`config.mk`:
```
export PLATFORM = ihp-sg13g2
export DESIGN_NAME = led_fill_seq
export DESIGN_NICKNAME = d
export VERILOG_FILES = /design/src/rtl/led_fill_pkg.sv /design/src/rtl/led_tick_gen.sv /design/src/rtl/led_fill_seq.sv
export SDC_FILE = /design/constraint.sdc
export NUM_CORES = 1
export LEC_CHECK = 0
export BUFFER_PORTS_ARGS = -buffer_cell sg13g2_buf_2
export CAP_MARGIN = 30
export CELL_PAD_IN_SITES_DETAIL_PLACEMENT = 0
export CELL_PAD_IN_SITES_GLOBAL_PLACEMENT = 1
export CORE_MARGIN = 24
export CORE_UTILIZATION = 43
export CTS_CLUSTER_SIZE = 7
export DETAILED_ROUTE_END_ITERATION = 8
export PLACE_DENSITY = 0.88
export SYNTH_ARGS = -nofsm -noshare
export SYNTH_HDL_FRONTEND = slang
export SYNTH_HIERARCHICAL = 1
export SYNTH_SLANG_ARGS = --single-unit
```
`constraint.sdc`:
```
create_clock -name clk -period 1.74 [get_ports clk]
set_clock_uncertainty 0.05 [all_clocks]
set_input_delay 0.087 -clock clk [delete_from_list [all_inputs] [get_ports clk]]
set_output_delay 0.087 -clock clk [all_outputs]
set_load 0.02 [all_outputs]
```
`src/rtl/led_fill_pkg.sv`:
```
// ============================================================================
//  Module      : led_fill_pkg
//  Description : Shared types and constants for the LED fill/drain sequencer:
//                FSM state encoding, LED bar width, rate-select width and the
//                prescaler width helper.
//  Revision    : 1.0 - initial release
// ============================================================================
`default_nettype none

package led_fill_pkg;

    // Sequencer states; PAUSE remembers which of FILL/HOLD/DRAIN to resume
    typedef enum logic [2:0] {
        S_IDLE  = 3'd0,
        S_FILL  = 3'd1,
        S_HOLD  = 3'd2,
        S_DRAIN = 3'd3,
        S_PAUSE = 3'd4
    } state_t;

    localparam int LED_W  = 16;
    localparam int RATE_W = 3;

    // Prescaler width large enough for the slowest rate (rate = 7)
    function automatic int presc_width(input int tick_div);
        return $clog2(tick_div << 7);
    endfunction

endpackage

`default_nettype wire

```
`src/rtl/led_tick_gen.sv`:
```
// ============================================================================
//  Module      : led_tick_gen
//  Description : Step prescaler. Counts 0 .. (TICK_DIV << rate) - 1 while
//                enabled and raises tick for the cycle the count sits at its
//                maximum. clr restarts the count; en = 0 freezes it.
//  Revision    : 1.0 - initial release
// ============================================================================
`default_nettype none

module led_tick_gen
    import led_fill_pkg::*;
#(
    parameter int TICK_DIV = 4
) (
    input  logic              clk,
    input  logic              rst_n,
    input  logic              clr,
    input  logic              en,
    input  logic [RATE_W-1:0] rate,
    output logic              tick
);

    localparam int CNT_W = presc_width(TICK_DIV);

    logic [CNT_W-1:0] r_count;
    logic [CNT_W-1:0] w_max;

    // When the period equals 2**CNT_W the shift wraps to zero and the
    // subtraction wraps back to all-ones, which is still the right maximum.
    assign w_max = (CNT_W'(TICK_DIV) << rate) - CNT_W'(1);
    assign tick  = en & (r_count == w_max);

    // Free-running modulo-period counter with clear priority over enable
    always_ff @(posedge clk or negedge rst_n) begin
        if (!rst_n) begin
            r_count <= '0;
        end else if (clr) begin
            r_count <= '0;
        end else if (en) begin
            if (r_count == w_max) begin
                r_count <= '0;
            end else begin
                r_count <= r_count + CNT_W'(1);
            end
        end
    end

endmodule

`default_nettype wire

```
`src/rtl/led_fill_seq.sv`:
```
// ============================================================================
//  Module      : led_fill_seq
//  Description : 16-LED fill/hold/drain sequencer with push-button start and
//                pause/resume, button synchronizer and edge detect, and a
//                switch-selected step rate latched at each start.
//                Optional build macro LED_FILL_SEQ_LOOP_EN: on DRAIN
//                completion restart FILL (re-latching the rate) instead of
//                returning to IDLE.
//  Revision    : 1.0 - initial release
// ============================================================================
`default_nettype none

module led_fill_seq
    import led_fill_pkg::*;
#(
    parameter int TICK_DIV   = 4,
    parameter int HOLD_STEPS = 4
) (
    input  logic              clk,
    input  logic              rst_n,
    input  logic              button,
    input  logic [RATE_W-1:0] switch,
    output logic [LED_W-1:0]  led,
    output logic              busy,
    output logic              done
);

    localparam int STEP_MAX = (HOLD_STEPS > LED_W) ? HOLD_STEPS : LED_W;
    localparam int STEP_W   = $clog2(STEP_MAX);
    localparam logic [STEP_W-1:0] C_FILL_LAST = STEP_W'(LED_W - 1);
    localparam logic [STEP_W-1:0] C_HOLD_LAST = STEP_W'(HOLD_STEPS - 1);

    logic              r_sync0, r_sync1, r_sync_d;
    logic              w_press;
    state_t            r_state,  w_state_nx;
    state_t            r_resume, w_resume_nx;
    logic [LED_W-1:0]  r_led,    w_led_nx;
    logic [STEP_W-1:0] r_step,   w_step_nx;
    logic [RATE_W-1:0] r_rate,   w_rate_nx;
    logic              r_done,   w_done_nx;
    logic              w_run, w_en, w_clr, w_tick;

    // Two-flop synchronizer plus a delayed copy for rising-edge detection
    always_ff @(posedge clk or negedge rst_n) begin
        if (!rst_n) begin
            r_sync0  <= 1'b0;
            r_sync1  <= 1'b0;
            r_sync_d <= 1'b0;
        end else begin
            r_sync0  <= button;
            r_sync1  <= r_sync0;
            r_sync_d <= r_sync1;
        end
    end

    assign w_press = r_sync1 & ~r_sync_d;
    assign w_run   = (r_state == S_FILL) || (r_state == S_HOLD) || (r_state == S_DRAIN);
    // The press cycle does not advance the prescaler, so a coincident tick
    // is not lost: it fires again on the first cycle after resume.
    assign w_en    = w_run & ~w_press;

    led_tick_gen #(
        .TICK_DIV (TICK_DIV)
    ) u_tick_gen (
        .clk   (clk),
        .rst_n (rst_n),
        .clr   (w_clr),
        .en    (w_en),
        .rate  (r_rate),
        .tick  (w_tick)
    );

    // Sequencer state and registered outputs
    always_ff @(posedge clk or negedge rst_n) begin
        if (!rst_n) begin
            r_state  <= S_IDLE;
            r_resume <= S_IDLE;
            r_led    <= '0;
            r_step   <= '0;
            r_rate   <= '0;
            r_done   <= 1'b0;
        end else begin
            r_state  <= w_state_nx;
            r_resume <= w_resume_nx;
            r_led    <= w_led_nx;
            r_step   <= w_step_nx;
            r_rate   <= w_rate_nx;
            r_done   <= w_done_nx;
        end
    end

    // Next-state, LED pattern, step counter and prescaler control
    always_comb begin
        w_state_nx  = r_state;
        w_resume_nx = r_resume;
        w_led_nx    = r_led;
        w_step_nx   = r_step;
        w_rate_nx   = r_rate;
        w_done_nx   = 1'b0;
        w_clr       = 1'b0;
        case (r_state)
            S_IDLE: begin
                w_led_nx = '0;
                if (w_press) begin
                    w_rate_nx  = switch;
                    w_clr      = 1'b1;
                    w_step_nx  = '0;
                    w_state_nx = S_FILL;
                end
            end
            S_FILL, S_HOLD, S_DRAIN: begin
                if (w_press) begin
                    w_resume_nx = r_state;
                    w_state_nx  = S_PAUSE;
                end else if (w_tick) begin
                    if (r_state == S_FILL) begin
                        w_led_nx = {r_led[LED_W-2:0], 1'b1};
                        if (r_step == C_FILL_LAST) begin
                            w_step_nx  = '0;
                            w_state_nx = S_HOLD;
                        end else begin
                            w_step_nx = r_step + STEP_W'(1);
                        end
                    end else if (r_state == S_HOLD) begin
                        if (r_step == C_HOLD_LAST) begin
                            w_step_nx  = '0;
                            w_state_nx = S_DRAIN;
                        end else begin
                            w_step_nx = r_step + STEP_W'(1);
                        end
                    end else begin
                        w_led_nx = {1'b0, r_led[LED_W-1:1]};
                        if (r_led[LED_W-1:1] == '0) begin
                            w_done_nx = 1'b1;
`ifdef LED_FILL_SEQ_LOOP_EN
                            w_rate_nx  = switch;
                            w_clr      = 1'b1;
                            w_step_nx  = '0;
                            w_state_nx = S_FILL;
`else
                            w_state_nx = S_IDLE;
`endif
                        end
                    end
                end
            end
            S_PAUSE: begin
                if (w_press) begin
                    w_state_nx = r_resume;
                end
            end
            default: begin
                w_led_nx   = '0;
                w_state_nx = S_IDLE;
            end
        endcase
    end

    assign led  = r_led;
    assign busy = (r_state != S_IDLE);
    assign done = r_done;

endmodule

`default_nettype wire

```
`ihp-sg13g2_excerpts/config.mk`:
```
# Some lines of ihp-sg13g2/config.mk
# A value set with ?= is a default, which the design's own settings replace.
export DONT_USE_CELLS += \
sg13g2_lgcp_1 \
sg13g2_sighold \
sg13g2_slgcp_1 \
sg13g2_dfrbp_2
export MIN_ROUTING_LAYER    ?= Metal2
export MAX_ROUTING_LAYER    ?= Metal5
```
`ihp-sg13g2_excerpts/tech.lef`:
```
# Some lines of ihp-sg13g2/lef/sg13g2_tech.lef
LAYER Metal2
  TYPE ROUTING ;
  DIRECTION VERTICAL ;
  PITCH 0.48 ;
  WIDTH 0.20 ;
END Metal2
LAYER Metal3
  TYPE ROUTING ;
  DIRECTION HORIZONTAL ;
  PITCH 0.42 ;
  WIDTH 0.20 ;
END Metal3
LAYER Metal4
  TYPE ROUTING ;
  DIRECTION VERTICAL ;
  PITCH 0.48 ;
  WIDTH 0.20 ;
END Metal4
LAYER Metal5
  TYPE ROUTING ;
  DIRECTION HORIZONTAL ;
  PITCH 0.42 ;
  WIDTH 0.20 ;
END Metal5
# Some lines of ihp-sg13g2/lef/sg13g2_stdcell.lef
SITE CoreSite
  CLASS CORE ;
  SIZE 0.48 BY 3.78 ;
END CoreSite
```
`ihp-sg13g2_excerpts/setRC.tcl`:
```
# Some lines of ihp-sg13g2/setRC.tcl
# kohm/um and pF/um, for estimates until the routed wires are extracted.
set_layer_rc -layer Metal2 -resistance 2.53519E-03 -capacitance 1.69121E-04
set_layer_rc -layer Metal3 -resistance 1.54329E-03 -capacitance 1.82832E-04
set_layer_rc -layer Metal4 -resistance 6.31424E-04 -capacitance 1.66454E-04
set_layer_rc -layer Metal5 -resistance 6.84051E-04 -capacitance 8.57431E-05
set_wire_rc -signal -resistance 2.07259E-03 -capacitance 1.73072E-04
set_wire_rc -clock -resistance 2.48603E-03 -capacitance 1.44812E-04
```
`ihp-sg13g2_excerpts/cells.lib`:
```
/* Parts of the Liberty data used for synthesis and timing (excerpt, values as in the source). It
   holds, for a selection of cell families, the type with the most instances after synthesis of the
   first run. Some cells of the worst setup path after layout of the first run are included. Some of
   that path's arcs have their delay table, with only the index points near the path's slews and
   loads. Where several tables fit an arc's edges, the slowest sets its delay; tables that set no
   delay on this path are left out. Everything else is left out. */
/* ihp-sg13g2/lib/sg13g2_stdcell_typ_1p20V_25C.lib */
library (sg13g2_stdcell_typ_1p20V_25C) {
  delay_model : table_lookup;
  capacitive_load_unit (1,pf);
  leakage_power_unit : "1pW";
  time_unit : "1ns";
  voltage_unit : "1V";
  nom_temperature : 25;
  nom_voltage : 1.2;
  operating_conditions (sg13g2_stdcell_typ_1p20V_25C) {
    process : 1;
    temperature : 25;
    voltage : 1.2;
  }
  lu_table_template (TIMING_DELAY_7x7ds1) {
    variable_1 : input_net_transition;
    variable_2 : total_output_net_capacitance;
  }
  cell (sg13g2_a22oi_1) {
    area : 10.8486;
    cell_leakage_power : 138.865;
    pin (Y) {
      direction : "output";
      function : "!((A1*A2)+(B1*B2))";
      timing () {
        related_pin : "A1";
        timing_sense : negative_unate;
        timing_type : combinational;
        when : "(A2 * B1)";
        cell_rise (TIMING_DELAY_7x7ds1) {
          index_1 ("0.0186, 0.0966");
          index_2 ("0.001, 0.0234");
          values ( \
            "0.0540753, 0.18555", \
            "0.082028, 0.218856" \
          );
        }
      }
    }
    pin (A1) {
      direction : "input";
      capacitance : 0.00310361;
    }
    pin (A2) {
      direction : "input";
      capacitance : 0.00309569;
    }
    pin (B1) {
      direction : "input";
      capacitance : 0.00303787;
    }
    pin (B2) {
      direction : "input";
      capacitance : 0.00301539;
    }
  }
  cell (sg13g2_buf_2) {
    area : 9.072;
    pin (X) {
      direction : "output";
      function : "A";
      timing () {
        related_pin : "A";
        timing_sense : positive_unate;
        timing_type : combinational;
        cell_rise (TIMING_DELAY_7x7ds1) {
          index_1 ("0.0966, 0.174, 0.3294");
          index_2 ("0.001, 0.0468, 0.078");
          values ( \
            "0.0935084, 0.164723, 0.20844", \
            "0.117733, 0.190429, 0.234213", \
            "0.152792, 0.229717, 0.272788" \
          );
        }
      }
    }
    pin (A) {
      direction : "input";
      capacitance : 0.00261926;
    }
  }
  cell (sg13g2_dfrbpq_1) {
    area : 48.9888;
    cell_leakage_power : 510.516;
    pin (Q) {
      direction : "output";
      function : "IQ";
    }
    pin (CLK) {
      direction : "input";
      capacitance : 0.00276968;
    }
    pin (D) {
      direction : "input";
      capacitance : 0.00141962;
    }
    pin (RESET_B) {
      direction : "input";
      capacitance : 0.00508666;
    }
    ff (IQ,IQN) {
      clear : "RESET_B'";
      clocked_on : "CLK";
      next_state : "D";
    }
  }
  cell (sg13g2_dfrbpq_2) {
    area : 50.8032;
    pin (Q) {
      direction : "output";
      function : "IQ";
      timing () {
        related_pin : "CLK";
        timing_sense : non_unate;
        timing_type : rising_edge;
        cell_rise (TIMING_DELAY_7x7ds1) {
          index_1 ("0.0186, 0.0966");
          index_2 ("0.001, 0.0468");
          values ( \
            "0.167479, 0.239245", \
            "0.205028, 0.276785" \
          );
        }
      }
    }
    pin (CLK) {
      direction : "input";
      capacitance : 0.00277906;
    }
    pin (D) {
      direction : "input";
      capacitance : 0.00142328;
    }
    pin (RESET_B) {
      direction : "input";
      capacitance : 0.00513072;
    }
    ff (IQ,IQN) {
      clear : "RESET_B'";
      clocked_on : "CLK";
      next_state : "D";
    }
  }
  cell (sg13g2_mux2_1) {
    area : 18.144;
    cell_leakage_power : 246.339;
    pin (X) {
      direction : "output";
      function : "(!S*A0)+(S*A1)";
      timing () {
        related_pin : "S";
        timing_sense : negative_unate;
        timing_type : combinational;
        when : "(A0 * !A1)";
        cell_fall (TIMING_DELAY_7x7ds1) {
          index_1 ("0.0186, 0.0966");
          index_2 ("0.001, 0.0234, 0.039");
          values ( \
            "0.138607, 0.204684, 0.240811", \
            "0.171992, 0.237997, 0.274246" \
          );
        }
      }
    }
    pin (A0) {
      direction : "input";
      capacitance : 0.00278055;
    }
    pin (A1) {
      direction : "input";
      capacitance : 0.00288461;
    }
    pin (S) {
      direction : "input";
      capacitance : 0.00505031;
    }
  }
  cell (sg13g2_nand2_2) {
    area : 10.8864;
    pin (Y) {
      direction : "output";
      function : "!(A*B)";
      timing () {
        related_pin : "B";
        timing_sense : negative_unate;
        timing_type : combinational;
        cell_fall (TIMING_DELAY_7x7ds1) {
          index_1 ("0.0186, 0.0966");
          index_2 ("0.001, 0.0468, 0.078");
          values ( \
            "0.0335398, 0.133185, 0.199677", \
            "0.0573555, 0.170153, 0.237361" \
          );
        }
      }
    }
    pin (A) {
      direction : "input";
      capacitance : 0.00559162;
    }
    pin (B) {
      direction : "input";
      capacitance : 0.00571313;
    }
  }
  cell (sg13g2_nor2_1) {
    area : 7.2576;
    cell_leakage_power : 82.9235;
    pin (Y) {
      direction : "output";
      function : "!(A+B)";
    }
    pin (A) {
      direction : "input";
      capacitance : 0.00304068;
    }
    pin (B) {
      direction : "input";
      capacitance : 0.00291906;
    }
  }
  cell (sg13g2_nor2_2) {
    area : 10.8864;
    pin (Y) {
      direction : "output";
      function : "!(A+B)";
      timing () {
        related_pin : "B";
        timing_sense : negative_unate;
        timing_type : combinational;
        cell_rise (TIMING_DELAY_7x7ds1) {
          index_1 ("0.0186, 0.0966");
          index_2 ("0.001, 0.0234");
          values ( \
            "0.0310609, 0.0993172", \
            "0.0515849, 0.133242" \
          );
        }
      }
    }
    pin (A) {
      direction : "input";
      capacitance : 0.00580332;
    }
    pin (B) {
      direction : "input";
      capacitance : 0.00560432;
    }
  }
  cell (sg13g2_or2_1) {
    area : 9.072;
    pin (X) {
      direction : "output";
      function : "(A+B)";
      timing () {
        related_pin : "A";
        timing_sense : positive_unate;
        timing_type : combinational;
        cell_rise (TIMING_DELAY_7x7ds1) {
          index_1 ("0.0186, 0.0966");
          index_2 ("0.001, 0.0234, 0.039");
          values ( \
            "0.0563667, 0.122341, 0.165774", \
            "0.0935304, 0.160028, 0.203514" \
          );
        }
      }
    }
    pin (A) {
      direction : "input";
      capacitance : 0.00246875;
    }
    pin (B) {
      direction : "input";
      capacitance : 0.00229712;
    }
  }
}
```
== After elaboration in Yosys (flattened, before gate mapping) ==
Index checks and enable logic that the tools add are counted.

* Eq/ne operators: 17
* Reductions and logical operators: 13
* Multiplexer cells: 34
* Bitwise logic cells: 6
* Shift-type cells: 1
* $add $sub $neg: 3

{| class="wikitable"
|+ Operator list
! cell !! count
|-
| two-way mux 16 bit || 4
|-
| one-hot mux 16 bit (2 select lines) || 1
|-
| two-way mux 4 bit || 7
|-
| two-way mux 3 bit || 9
|-
| two-way mux 9 bit || 3
|-
| logical NOT 15 bit || 1
|-
| != test 5 bit, second input constant || 2
|-
| adder 9 x 1 -> 9 bit, second input constant || 1
|-
| == test 9 bit || 1
|-
| one-hot mux 3 bit (3 select lines) || 1
|-
| << shifter 3 x 3 -> 9 bit, first input constant || 1
|-
| subtractor 9 x 2 -> 9 bit, second input constant || 1
|-
| two-way mux 1 bit || 8
|-
| one-hot mux 4 bit (2 select lines) || 1
|-
| == test 3 x 2 -> 1 bit, second input constant || 2
|-
| != test 2 bit, second input constant || 3
|-
| != test 3 bit, second input constant || 2
|-
| AND reduction 6 bit || 1
|-
| AND reduction 5 bit || 1
|-
| adder 4 x 1 -> 4 bit, second input constant || 1
|-
| == test 4 x 2 -> 1 bit, second input constant || 1
|-
| == test 4 bit, second input constant || 1
|-
| != test 4 bit, second input constant || 1
|-
| AND reduction 2 bit || 2
|-
| 12 further kinds || 18
|}

* Output and inout bits: 18
* Flip-flop bits (word level): 42

== Logic depth before layout (Yosys ltp) ==
Gate-level depths: netlist of the first run.

* Word-level depth: 8
* Mapped depth: 15

== Cells and area by module ==
Netlist of the first run, hierarchy kept.

{| class="wikitable"
|+ Modules (own cells, without submodules)
! module !! instances !! seq. area each (um^2) !! area an instance (um^2) !! cells an instance
|-
| led_fill_seq || 1 || 1,616.6 || 3,131.0 || 174
|-
| led_tick_gen || 1 || 440.9 || 1,016.1 || 63
|}

== Worst setup path before layout of the first run ==
Ideal clock, no wire load.

* Kind: reg-to-reg
* From: register r_state[1]
* To: register r_led[13], in the netlist led[13]
* Buffers on the path: 4
* Setup slack: -0.117 ns
* Required time: 1.568 ns
* Library setup time: 0.122 ns
* Stages on the path, launching flop included: 15
* Arrival time: 1.685 ns
* Cell sequence: dfrbpq_1 -> buf_8 -> or2_1 -> nand2_1 -> nor2_1 -> nand3_1 -> a21oi_1 -> nand3_1 -> a221oi_1 -> buf_2 -> nand2_1 -> a22oi_1 -> buf_4 -> buf_8 -> mux2_1

* Word-level cells in the longest chain between the ends: 7
* Elaborated cells on any way between the ends: 18
* Those cells by class: eq/ne (7); mux (4); bitwise (3); reduce/logical (4)

{| class="wikitable"
|+ Ends and longest elaborated chain
! what !! RTL line !! RTL
|-
| from (decl) || led_fill_seq.sv:35 || <nowiki>state_t r_state, w_state_nx;</nowiki>
|-
| from (signal assigned) || led_fill_seq.sv:83 || <nowiki>r_state <= w_state_nx;</nowiki>
|-
| == test 3 x 1 -> 1 bit or == test 3 x 2 -> 1 bit (tied branches) || led_fill_seq.sv:57 || <nowiki>assign w_run = (r_state == S_FILL) || (r_state == S_HOLD) || (r_state == S_DRAIN);</nowiki>
|-
| logical OR 1 bit || led_fill_seq.sv:57 ||
|-
| logical OR 1 bit * || led_fill_seq.sv:57 ||
|-
| AND 1 bit * || led_fill_seq.sv:60 || <nowiki>assign w_en = w_run & ~w_press;</nowiki>
|-
| net w_en || led_fill_seq.sv:41 || <nowiki>logic w_run, w_en, w_clr, w_tick;</nowiki>
|-
| AND 1 bit * || led_tick_gen.sv:31 || <nowiki>assign tick = en & (r_count == w_max);</nowiki>
|-
| net w_tick || led_fill_seq.sv:41 ||
|-
| != test 2 x 1 -> 1 bit (no source line) * || -- ||
|-
| AND reduction 4 bit (no source line) * || -- ||
|-
| to (signal assigned) || led_fill_seq.sv:85 || <nowiki>r_led <= w_led_nx;</nowiki>
|-
| to (decl) || led_fill_seq.sv:37 || <nowiki>logic [LED_W-1:0] r_led, w_led_nx;</nowiki>
|}

Mark *: on every way through the listed nets, which the timed path passes. The rest lies on a longest branch. The select of a mux whose other input is x is not followed.
A chain may end at the register's enable or synchronous reset.

== Worst setup path after layout of the first run ==
* From: register r_state[0]
* To: register r_led[5], in the netlist led[5]

Same word-level chain as after synthesis.

== The excerpt's cells in the synthesized netlist of the first run ==
{| class="wikitable"
|+ Instances and area
! cell !! count !! area of all instances (um^2)
|-
| dfrbpq_1 || 42 || 2,057.5
|-
| nor2_1 || 28 || 203.2
|-
| mux2_1 || 19 || 344.7
|-
| a22oi_1 || 18 || 195.3
|-
| nand2_2 || 3 || 32.7
|-
| buf_2 || 3 || 27.2
|-
| or2_1 || 3 || 27.2
|-
| nor2_2 || 1 || 10.9
|-
| types not in the excerpt (24) || 120 || 1,248.3
|-
| all cells || 237 || 4,147.0
|}

== Worst setup path after layout of the first run, arc by arc ==
Extracted parasitics: loads include the wires, and delays are computed at the effective capacitance, not at the whole load.

* Kind: reg-to-reg
* Launch clock arrival: 0.2254 ns

{| class="wikitable"
|+ Arcs
! cell !! arc !! edges !! wire delay to the input (ns) !! input slew (ns) !! load (pF) !! arc delay (ns)
|-
| dfrbpq_2 || CLK -> Q || rise -> rise || 0.0000 || 0.0450 || 0.0105 || 0.1951
|-
| or2_1 || A -> X || rise -> rise || 0.0000 || 0.0357 || 0.0151 || 0.1061
|-
| nand2_2 || A -> Y || rise -> fall || 0.0001 || 0.0696 || 0.0126 || 0.0704
|-
| nor2_2 || B -> Y || fall -> rise || 0.0001 || 0.0557 || 0.0071 || 0.0611
|-
| nand3_1 || A -> Y || rise -> fall || 0.0001 || 0.0519 || 0.0092 || 0.1066
|-
| a21oi_1 || B1 -> Y || fall -> rise || 0.0001 || 0.1015 || 0.0047 || 0.0963
|-
| nand3_1 || A -> Y || rise -> fall || 0.0000 || 0.0767 || 0.0034 || 0.0786
|-
| a221oi_1 || C1 -> Y || fall -> rise || 0.0000 || 0.0616 || 0.0111 || 0.1526
|-
| buf_2 || A -> X || rise -> rise || 0.0001 || 0.2002 || 0.0080 || 0.1349
|-
| nand2_2 || B -> Y || rise -> fall || 0.0001 || 0.0357 || 0.0102 || 0.0593
|-
| a22oi_1 || A1 -> Y || fall -> rise || 0.0001 || 0.0496 || 0.0135 || 0.1394
|-
| buf_2 || A -> X || rise -> rise || 0.0001 || 0.1490 || 0.0163 || 0.1340
|-
| buf_8 || A -> X || rise -> rise || 0.0002 || 0.0477 || 0.0523 || 0.0898
|-
| mux2_1 || S -> X || rise -> fall || 0.0008 || 0.0389 || 0.0036 || 0.1551
|}

* Arrival time: 1.8065 ns
* Required time: 1.7998 ns
* Setup slack: -0.0067 ns

==> results of run 1 <==
-- metrics by stage --
step | util (%) | instances | area, um2 | hold WS, ns | setup WS [ns]
final | 51.7 | 305 | 4780 | 0.143 | -0.00673
after detailed placement | 47.9 | 278 | 4430 | 0.131 | -0.0198
after floorplan | - | 237 | 4160 | 0.0692 | -0.00343
after global routing | 51.7 | 305 | 4780 | 0.156 | -0.111
after CTS | 50.5 | 299 | 4680 | 0.00281 | -0.0119
after global placement | 47.9 | 278 | 4430 | 0.131 | 0.0406
-- flip-flops by register name (all words and copies together), names as in the netlist, 3 cells and up --
name / count
r_resume: 3
r_rate: 3
r_step: 4
led: 16
u_tick_gen/r_count: 9
r_state: 3
-- layer usage --
metal   GRT usage [%]  share of wire, %
Metal2           11.2                53
Metal3           7.47                46
Metal5              0                 0
Metal4              0               1.4
-- layout make-up --
cell class,instances,share of cell area (%)
multi-input cells,172,39.3
repair buffers,64,12.8
clock buffers,9,2.73
clock inverters,6,0.683
flip-flops and latches,42,43.1
inverters,12,1.37
-- what timing repair did --
item,in CTS,in global routing
pin swaps,0,3
hold buffers,4,1
endpoints found under the hold margin,5,1
resized for setup,0,8
setup buffers,2,5
endpoints found under the setup margin,2,22
-- cell usage after synthesis, types with 2 or more instances --
library cell and number:
nor3_2 2, nand3_1 9, a21o_1 5, buf_2 3
buf_1 3, mux2_1 19, and2_1 2, nor4_1 4
a221oi_1 2, xor2_1 4, a22oi_1 18, inv_1 12
o21ai_1 14, nand4_1 6, nand2b_1 3, buf_8 4
nor2b_1 4, nor2b_2 3, xnor2_1 8, nand2_1 12
nand3b_1 2, nor2_1 28, nand2_2 3, a21oi_1 7
dfrbpq_1 42, nor3_1 10, or2_1 3
-- power by group through the flow --
stage	clock (mW)	sequential, mW	combinational, mW
finish	0.416	1.64	1.10
global placement	0	1.65	0.964
floorplan	0	1.65	0.795
CTS	0.428	1.64	0.984
global route	0.474	1.66	1.20
detailed placement	0	1.66	0.973
-- cells by family after synthesis --
family / Yosys count / synth area share (%)
muxes: 19 / 8.31
AOI/OAI and AO/OA: 46 / 11.5
and+or+nand+nor: 95 / 21.0
buffers and inverters: 23 / 5.38
DFF: 42 / 49.6
xor gates and xnor gates: 12 / 4.20
-- how the worst min path moves through the flow --
stage / start / to / cells after the start
floorplan: button / r_sync0 / 0
global route: r_sync0 / r_sync1 / 0
global placement: button / r_sync0 / 1
detailed placement: button / r_sync0 / 1
finish: r_sync0 / r_sync1 / 0
CTS: switch[0] / r_rate[0] / 2
-- critical path: stages, from the launching register on --
cell      delay (ns)
dfrbpq_2        0.20
or2_1           0.11
nand2_2         0.07
nor2_2          0.06
nand3_1         0.11
a21oi_1         0.10
nand3_1         0.08
a221oi_1        0.15
buf_2           0.13
nand2_2         0.06
a22oi_1         0.14
buf_2           0.13
buf_8           0.09
mux2_1          0.16
==> metrics.yaml, run 1 <==
status: "finished, violations left"
violations: "setup timing"
final_common_cell: "dfrbpq_1"
netlist-cell-type-count: 32
die-area_mm2: 0.0214
combPwrFrac_pct: 34.8
netlist_instances: 237
slew_violations: 0
area_growth_pct: 15.3
dr_wl_metal4_um: 97
nets: 307
drc: 0
max_cap_violations: 0
final_cell_mix: "dfrbpq_1 (40), buf_1 (29), nor2_1 (27), buf_2 (26), mux2_1 (19)"
synth_nets: 243
die_width_um: 146
place.gp.congestion: 0.487
grt_pass1_wl_um: 11300
synthTopCellsByArea: "dfrbpq_1 (50%), mux2_1 (8.3%), nor2_1 (4.9%)"
clk_pin_slew_ns: 0.04
fin_crit_ns: 1.75
setup_ws_ns: -0.00673
synth_top_cell_by_area: "dfrbpq_1"
drt_iter0_drc: 66
grt_pass1_vias: 1934
period_share_pct: 100
rows: 25
wire_per_inst_um: 22.7
ys.flop_type: "dfrbpq_1"
worstReg2RegEnd: "led[5]"
crit_path_max_fanout: 8
post-dp-hpwl_um: 5200
wirelength_um: 6920
ant_nets: 0
p_leak_nw: 301
cp-startpoint: "r_state[0]"
total_power_mw: 3.15
pwr-share-clk_pct: 13.2
slew_headroom_pct: 90.9
cp-end-kind: "flop"
setup_tns_ns: -0.0209
seq_power_share_pct: 52.0
cts_sinks: 42
yosysWarnings: 4
insertion_delay_ns: 0.23
num_vias: 1891
ios: 24
antenna_found_initial: 0
drv_fanout: 0
die-height_um: 146
io_buffers: 23
fill_cells: 545
internal-power_mw: 2.29
grt_max_degree: 9
synth_area_mm2: 0.00415
placeableCoreArea_mm2: 0.00925
cts.htree.levels: 3
worst-setup-path-type: "flop to flop"
setup_viol: 6
synth.avg_cell_area_um2: 17.5
yosysSeqAreaShare_pct: 49.6
wl_metal3_um: 3180
cts_buffers: 9
synth.ff_latch_count: 42
clk_path_buf_depth: 2
overflow: 0
worst_slew_pin_slew_ns: 0.227
hold_path_class: "flop to flop"
r2r_start: "r_state[0]"
vdd.ir_drop.worst_mv: 7.52
power_switching_uw: 867
tritoncts: "done"
rsz0062_at_grt: "yes"
max_freq_mhz: 572
taps: 0
ff2ff_setup_slack_ns: -0.007
swShare_pct: 27.5
antennaDiodeCount: 0
worstPathArrival_ns: 1.81
p_per_area_mw_per_mm2: 660
worstPathRequired_ns: 1.80
start_util_pct: 44.8
multi_input_area_mm2: 0.00188
critPathLaunchType: "flop"
endpoint: "led[5]"
wl_metal2_um: 3640
timing.final.hold_violations: 0
drive_gt1_share_pct: 18.0
vias_per_cell: 6.20
seqCellArea_mm2: 0.00206
synth_top_area_share_pct: 49.6
clockRootBuffer: "buf_4"
reg2reg_depth: 13
grtUsageTotal_pct: 4.56
dr.pass1.iters: 4
No activity file was read; power rests on OpenSTA's default activity.
==> run 2, diff against run 1 <==
--- a/config.mk
+++ b/config.mk
@@ -14,6 +14,7 @@
 export CTS_CLUSTER_SIZE = 7
 export DETAILED_ROUTE_END_ITERATION = 8
 export PLACE_DENSITY = 0.88
+export SETUP_SLACK_MARGIN = 0.5
 export SYNTH_ARGS = -nofsm -noshare
 export SYNTH_HDL_FRONTEND = slang
 export SYNTH_HIERARCHICAL = 1
==> run 2 against run 1 <==
Compared with the run above:
- the run now ends clean
- register-to-register slack gained 0.03 ns
- clock-buffer cell count did not move
- global-route usage rose by 0.43 points
- die area unchanged
- non-clock buffer count rose by 26
- flip-flop and latch count unchanged
- critical path depth increased by 5
- first-iteration DRC count rose to 3.0 times the previous value
- highest routed layer unchanged
==> metrics.yaml, run 2 (synthesis results as in run 1) <==
die-height_um: 146
dr_wl_metal4_um: 189
slew_headroom_pct: 90.0
insertion_delay_ns: 0.23
final_cell_mix: "buf_1 (43), dfrbpq_1 (39), buf_2 (35), nor2_1 (26), mux2_1 (19)"
swShare_pct: 28.4
period_share_pct: 98.9
setup_viol: 0
area_growth_pct: 22.6
total_power_mw: 3.30
drive_gt1_share_pct: 23.6
power_switching_uw: 935
post-dp-hpwl_um: 5370
p_per_area_mw_per_mm2: 649
wirelength_um: 7870
die-area_mm2: 0.0214
nets: 333
wl_metal2_um: 4250
ios: 24
drv_fanout: 0
timing.final.hold_violations: 0
grt_pass1_wl_um: 12200
max_freq_mhz: 581
overflow: 0
wl_metal3_um: 3430
cts.htree.levels: 3
final_core_util_pct: 54.9
combPwrFrac_pct: 37.4
worst_slew_pin_slew_ns: 0.250
num_vias: 2040
dr.pass1.iters: 4
critPathLaunchType: "flop"
placeableCoreArea_mm2: 0.00925
rows: 25
seq_power_share_pct: 49.8
clk_pin_slew_ns: 0.04
fin_cells: 331
maxUsedRoutingLayer: "Metal4"
grt_max_degree: 9
place.gp.congestion: 0.487
status: "finished, final reports clean"
io_buffers: 23
cp-end-kind: "flop"
wire_per_inst_um: 23.8
crit_path_max_fanout: 2
start_util_pct: 44.8
vias_per_cell: 6.16
grtUsageTotal_pct: 4.99
hold_path_class: "flop to flop"
cts_buffers: 9
drc: 0
antenna_found_initial: 0
vdd.ir_drop.worst_mv: 12.5
cts_sinks: 42
clockRootBuffer: "buf_4"
worstPathArrival_ns: 1.76
worstPathRequired_ns: 1.78
max_cap_violations: 0
clk_path_buf_depth: 2
slew_violations: 0
drt_iter0_drc: 196
final_common_cell: "buf_1"
internal-power_mw: 2.36
fin_crit_ns: 1.72
antennaDiodeCount: 0
pwr-share-clk_pct: 12.8
taps: 0
holdWs_ns: 0.146
worst-setup-path-type: "flop to flop"
dp.cells: 279
die_width_um: 146
p_leak_nw: 290
largest_reg_flops: 16
grt_pass1_vias: 2083
tritoncts: "done"
ant_nets: 0
rsz0062_at_grt: "yes"
## run 2: per-layer routing
metal,up-vias,GRT usage [%]
Metal4,0,0
Metal3,44,8.00
Metal2,939,12.4
Metal1,1057,-
Metal5,-,0
## run 2: what timing repair did
item                                    4_1_cts  5_1_grt
gates resized for setup                      15       22
endpoints found under the hold margin         3        1
endpoints found under the setup margin       31       31
setup buffers                                30        3
hold buffers                                  3        1
pin swaps                                    17        9
## run 2: layout make-up
class,count,area [um2]
Fill cell,506,4170
Sequential cell,42,2060
Multi-Input combinational cell,172,1930
Timing Repair Buffer,90,865
Clock buffer,9,131
Inverter,12,67.1
Clock inverter,6,32.7
## run 2: final timing paths
| path | depth (start not counted) | slack [ns] | from | endpoint |
|---|---|---|---|---|
| max | 18 | 0.02 | r_state[0] | u_tick_gen/r_count[2] |
| min | 0 | 0.15 | r_sync0 | r_sync1 |
| max reg2reg | 18 | 0.02 | r_state[0] | u_tick_gen/r_count[2] |
| min reg2reg | 0 | 0.15 | r_sync0 | r_sync1 |
| max in group asynchronous | 3 | 1.12 | rst_n | r_sync0 |
| min in group asynchronous | 2 | 0.17 | rst_n | led[12] |
## run 2: worst max-delay path, stage by stage (launching register included)
cell	delay [ns]
dfrbpq_1	0.19
or2_1	0.10
nand2_2	0.07
nor2_2	0.07
nand3_1	0.12
buf_1	0.10
buf_1	0.07
buf_1	0.06
buf_1	0.06
buf_1	0.06
buf_1	0.06
buf_1	0.07
buf_1	0.06
buf_1	0.06
buf_1	0.06
buf_2	0.07
buf_2	0.07
xnor2_1	0.10
nor3_1	0.09
## run 2: per-stage QoR
step                      TNS, ns  setup WS [ns]  cell area [um2]
after global placement          0         0.0536             4430
final                           0         0.0194             5080
after CTS                       0          0.169             4940
after detailed placement  -0.0856        -0.0398             4430
after global routing        -1.28        -0.0778             5080
after floorplan                 0        0.00981             4190
## run 2: power groups by stage
| stage | sequential, mW | clock, mW | combinational (mW) |
|---|---|---|---|
| after floorplan | 1.65 | 0 | 0.865 |
| after global placement | 1.65 | 0 | 0.954 |
| after detailed placement | 1.65 | 0 | 0.975 |
| after CTS | 1.64 | 0.431 | 1.14 |
| after global routing | 1.66 | 0.474 | 1.34 |
| final | 1.64 | 0.422 | 1.23 |
==> run 3, diff against run 2 <==
--- a/config.mk
+++ b/config.mk
@@ -10,7 +10,7 @@
 export CELL_PAD_IN_SITES_DETAIL_PLACEMENT = 0
 export CELL_PAD_IN_SITES_GLOBAL_PLACEMENT = 1
 export CORE_MARGIN = 24
-export CORE_UTILIZATION = 43
+export CORE_UTILIZATION = 45
 export CTS_CLUSTER_SIZE = 7
 export DETAILED_ROUTE_END_ITERATION = 8
 export PLACE_DENSITY = 0.88
==> constraint.sdc (replaced) <==
create_clock -name clk -period 2.2 [get_ports clk]
set_clock_uncertainty 0.05 [all_clocks]
set_input_delay 0.11 -clock clk [delete_from_list [all_inputs] [get_ports clk]]
set_output_delay 0.11 -clock clk [all_outputs]
set_load 0.02 [all_outputs]
==> run 3 against run 2 <==
Compared with the run above:
- via count shrank 4.8%
- critical path type unchanged
- utilization down 0.65 points
- register-to-register slack improved by 0.52 ns
- sequential share of layout area is 3.1 points higher
- maximum frequency increased by 3.5%
==> metrics.yaml, run 3 (synthesis results as in run 1) <==
status: "finished, final reports clean"
ant_nets: 0
dp_slack_ns: 0.241
final_core_util_pct: 54.3
nets: 305
critPathLaunchType: "flop"
pwr-share-clk_pct: 13.8
period_share_pct: 75.5
drive_gt1_share_pct: 19.1
timing.final.hold_violations: 0
antenna_found_initial: 0
io_buffers: 23
area_growth_pct: 14.0
fin_crit_ns: 1.66
power_switching_uw: 703
slew_violations: 0
slowest_delay_ns: 0.20
cp_cell_sequence: "or2_1 -> nand2_2 -> nor2_2 -> nand3_1 -> a21oi_1 -> nand3_1 -> a221oi_1 -> buf_1 -> nand2_2 -> a22oi_1 -> buf_2 -> buf_8 -> mux2_1"
cp_slowest_cell: "dfrbpq_2"
worstPathRequired_ns: 2.27
tritoncts: "done"
grt_pass1_wl_um: 11600
taps: 0
die-area_mm2: 0.0207
num_vias: 1942
swShare_pct: 28.5
overflow: 0
combPwrFrac_pct: 33.1
seq_power_share_pct: 53.1
die-height_um: 144
insertion_delay_ns: 0.23
largest_reg_flops: 16
final_common_cell: "dfrbpq_1"
setup_viol: 0
start_util_pct: 47.6
rsz0062_at_grt: "yes"
fill_cells: 482
clk_path_buf_depth: 2
drv_fanout: 0
rows: 24
drt_iter0_drc: 138
worstPathArrival_ns: 1.73
cts.htree.levels: 3
ios: 24
p_per_area_mw_per_mm2: 522
cp-end-kind: "flop"
cts_sinks: 42
hold_path_class: "input pin to flop"
wire_per_inst_um: 24.3
cts_buffers: 9
die_width_um: 144
max_freq_mhz: 602
slew_headroom_pct: 90.4
drc: 0
worst_slew_pin_slew_ns: 0.242
total_power_mw: 2.47
grtUsageTotal_pct: 4.82
clockRootBuffer: "buf_4"
wirelength_um: 7350
clk_pin_slew_ns: 0.05
vdd.ir_drop.worst_mv: 3.48
hold_depth: 2
setup_ws_ns: 0.538
final_cell_mix: "dfrbpq_1 (38), buf_1 (29), buf_2 (28), nor2_1 (27), mux2_1 (19)"
internal-power_mw: 1.77
grt_pass1_vias: 1952
setup_tns_ns: 0
grt_max_degree: 9
place.gp.congestion: 0.462
placeableCoreArea_mm2: 0.00871
holdWs_ns: 0.0306
post-dp-hpwl_um: 5270
max_cap_violations: 0
dr.pass1.iters: 4
p_leak_nw: 274
antennaDiodeCount: 0
worst-setup-path-type: "flop to flop"
reg2reg_depth: 13
vias_per_cell: 6.41
crit_path_max_fanout: 8
## run 3: layer usage
metal   GRT usage [%]  routed length [um]  up-vias
Metal1              -                   -      997
Metal2           12.3                4010      908
Metal3           7.51                3230       37
Metal4              0                 111        0
Metal5              0                   0        -
## run 3: path summary, 6_finish.rpt
path                            startpoint                    end  slack, ns
min in group asynchronous            rst_n                 led[7]       0.07
worst max register to register  r_state[0]                 led[2]       0.54
max in group asynchronous            rst_n  u_tick_gen/r_count[4]       1.50
worst max-delay path            r_state[0]                 led[2]       0.54
worst min-delay path             switch[2]              r_rate[2]       0.03
worst min register to register     r_sync0                r_sync1       0.15
## run 3: critical path, delay by kind of cell, from the launching register on
| kind | cells | cell delay (ns) |
|---|---|---|
| AOI/OAI and AO/OA | 3 | 0.36 |
| DFF | 1 | 0.20 |
| buffers and inverters | 3 | 0.35 |
| muxes | 1 | 0.15 |
| and+or+nand+nor | 6 | 0.44 |
## run 3: power groups by stage
stage               clock network, mW  logic [mW]  registers [mW]
global route                    0.377       0.886            1.33
detailed placement                  0       0.712            1.33
finish                          0.341       0.817            1.31
global placement                    0       0.710            1.32
floorplan                           0       0.629            1.31
CTS                             0.347       0.743            1.31
## run 3: repair_timing
item                       in CTS  in global routing
gates cloned                    0                  0
setup buffers                   5                 11
pin swaps                       5                  9
hold buffers                    1                  2
hold endpoints to repair        1                  2
resized for setup               5                  3
setup endpoints to repair      23                 26
## run 3: area by class of cell
cell class	instances	area (um2)	area share, %
clock inverters	6	32.7	0.691
flip-flops and latches	42	2060	43.7
repair buffers	62	552	11.7
clock buffers	9	131	2.76
multi-input cells	172	1880	39.7
inverters	12	70.8	1.50
## run 3: per-stage QoR
step | std cells | instance area (um2)
global placement | 269 | 4360
global route | 303 | 4730
detailed placement | 269 | 4360
finish | 303 | 4730
CTS | 290 | 4590
floorplan | 237 | 4160
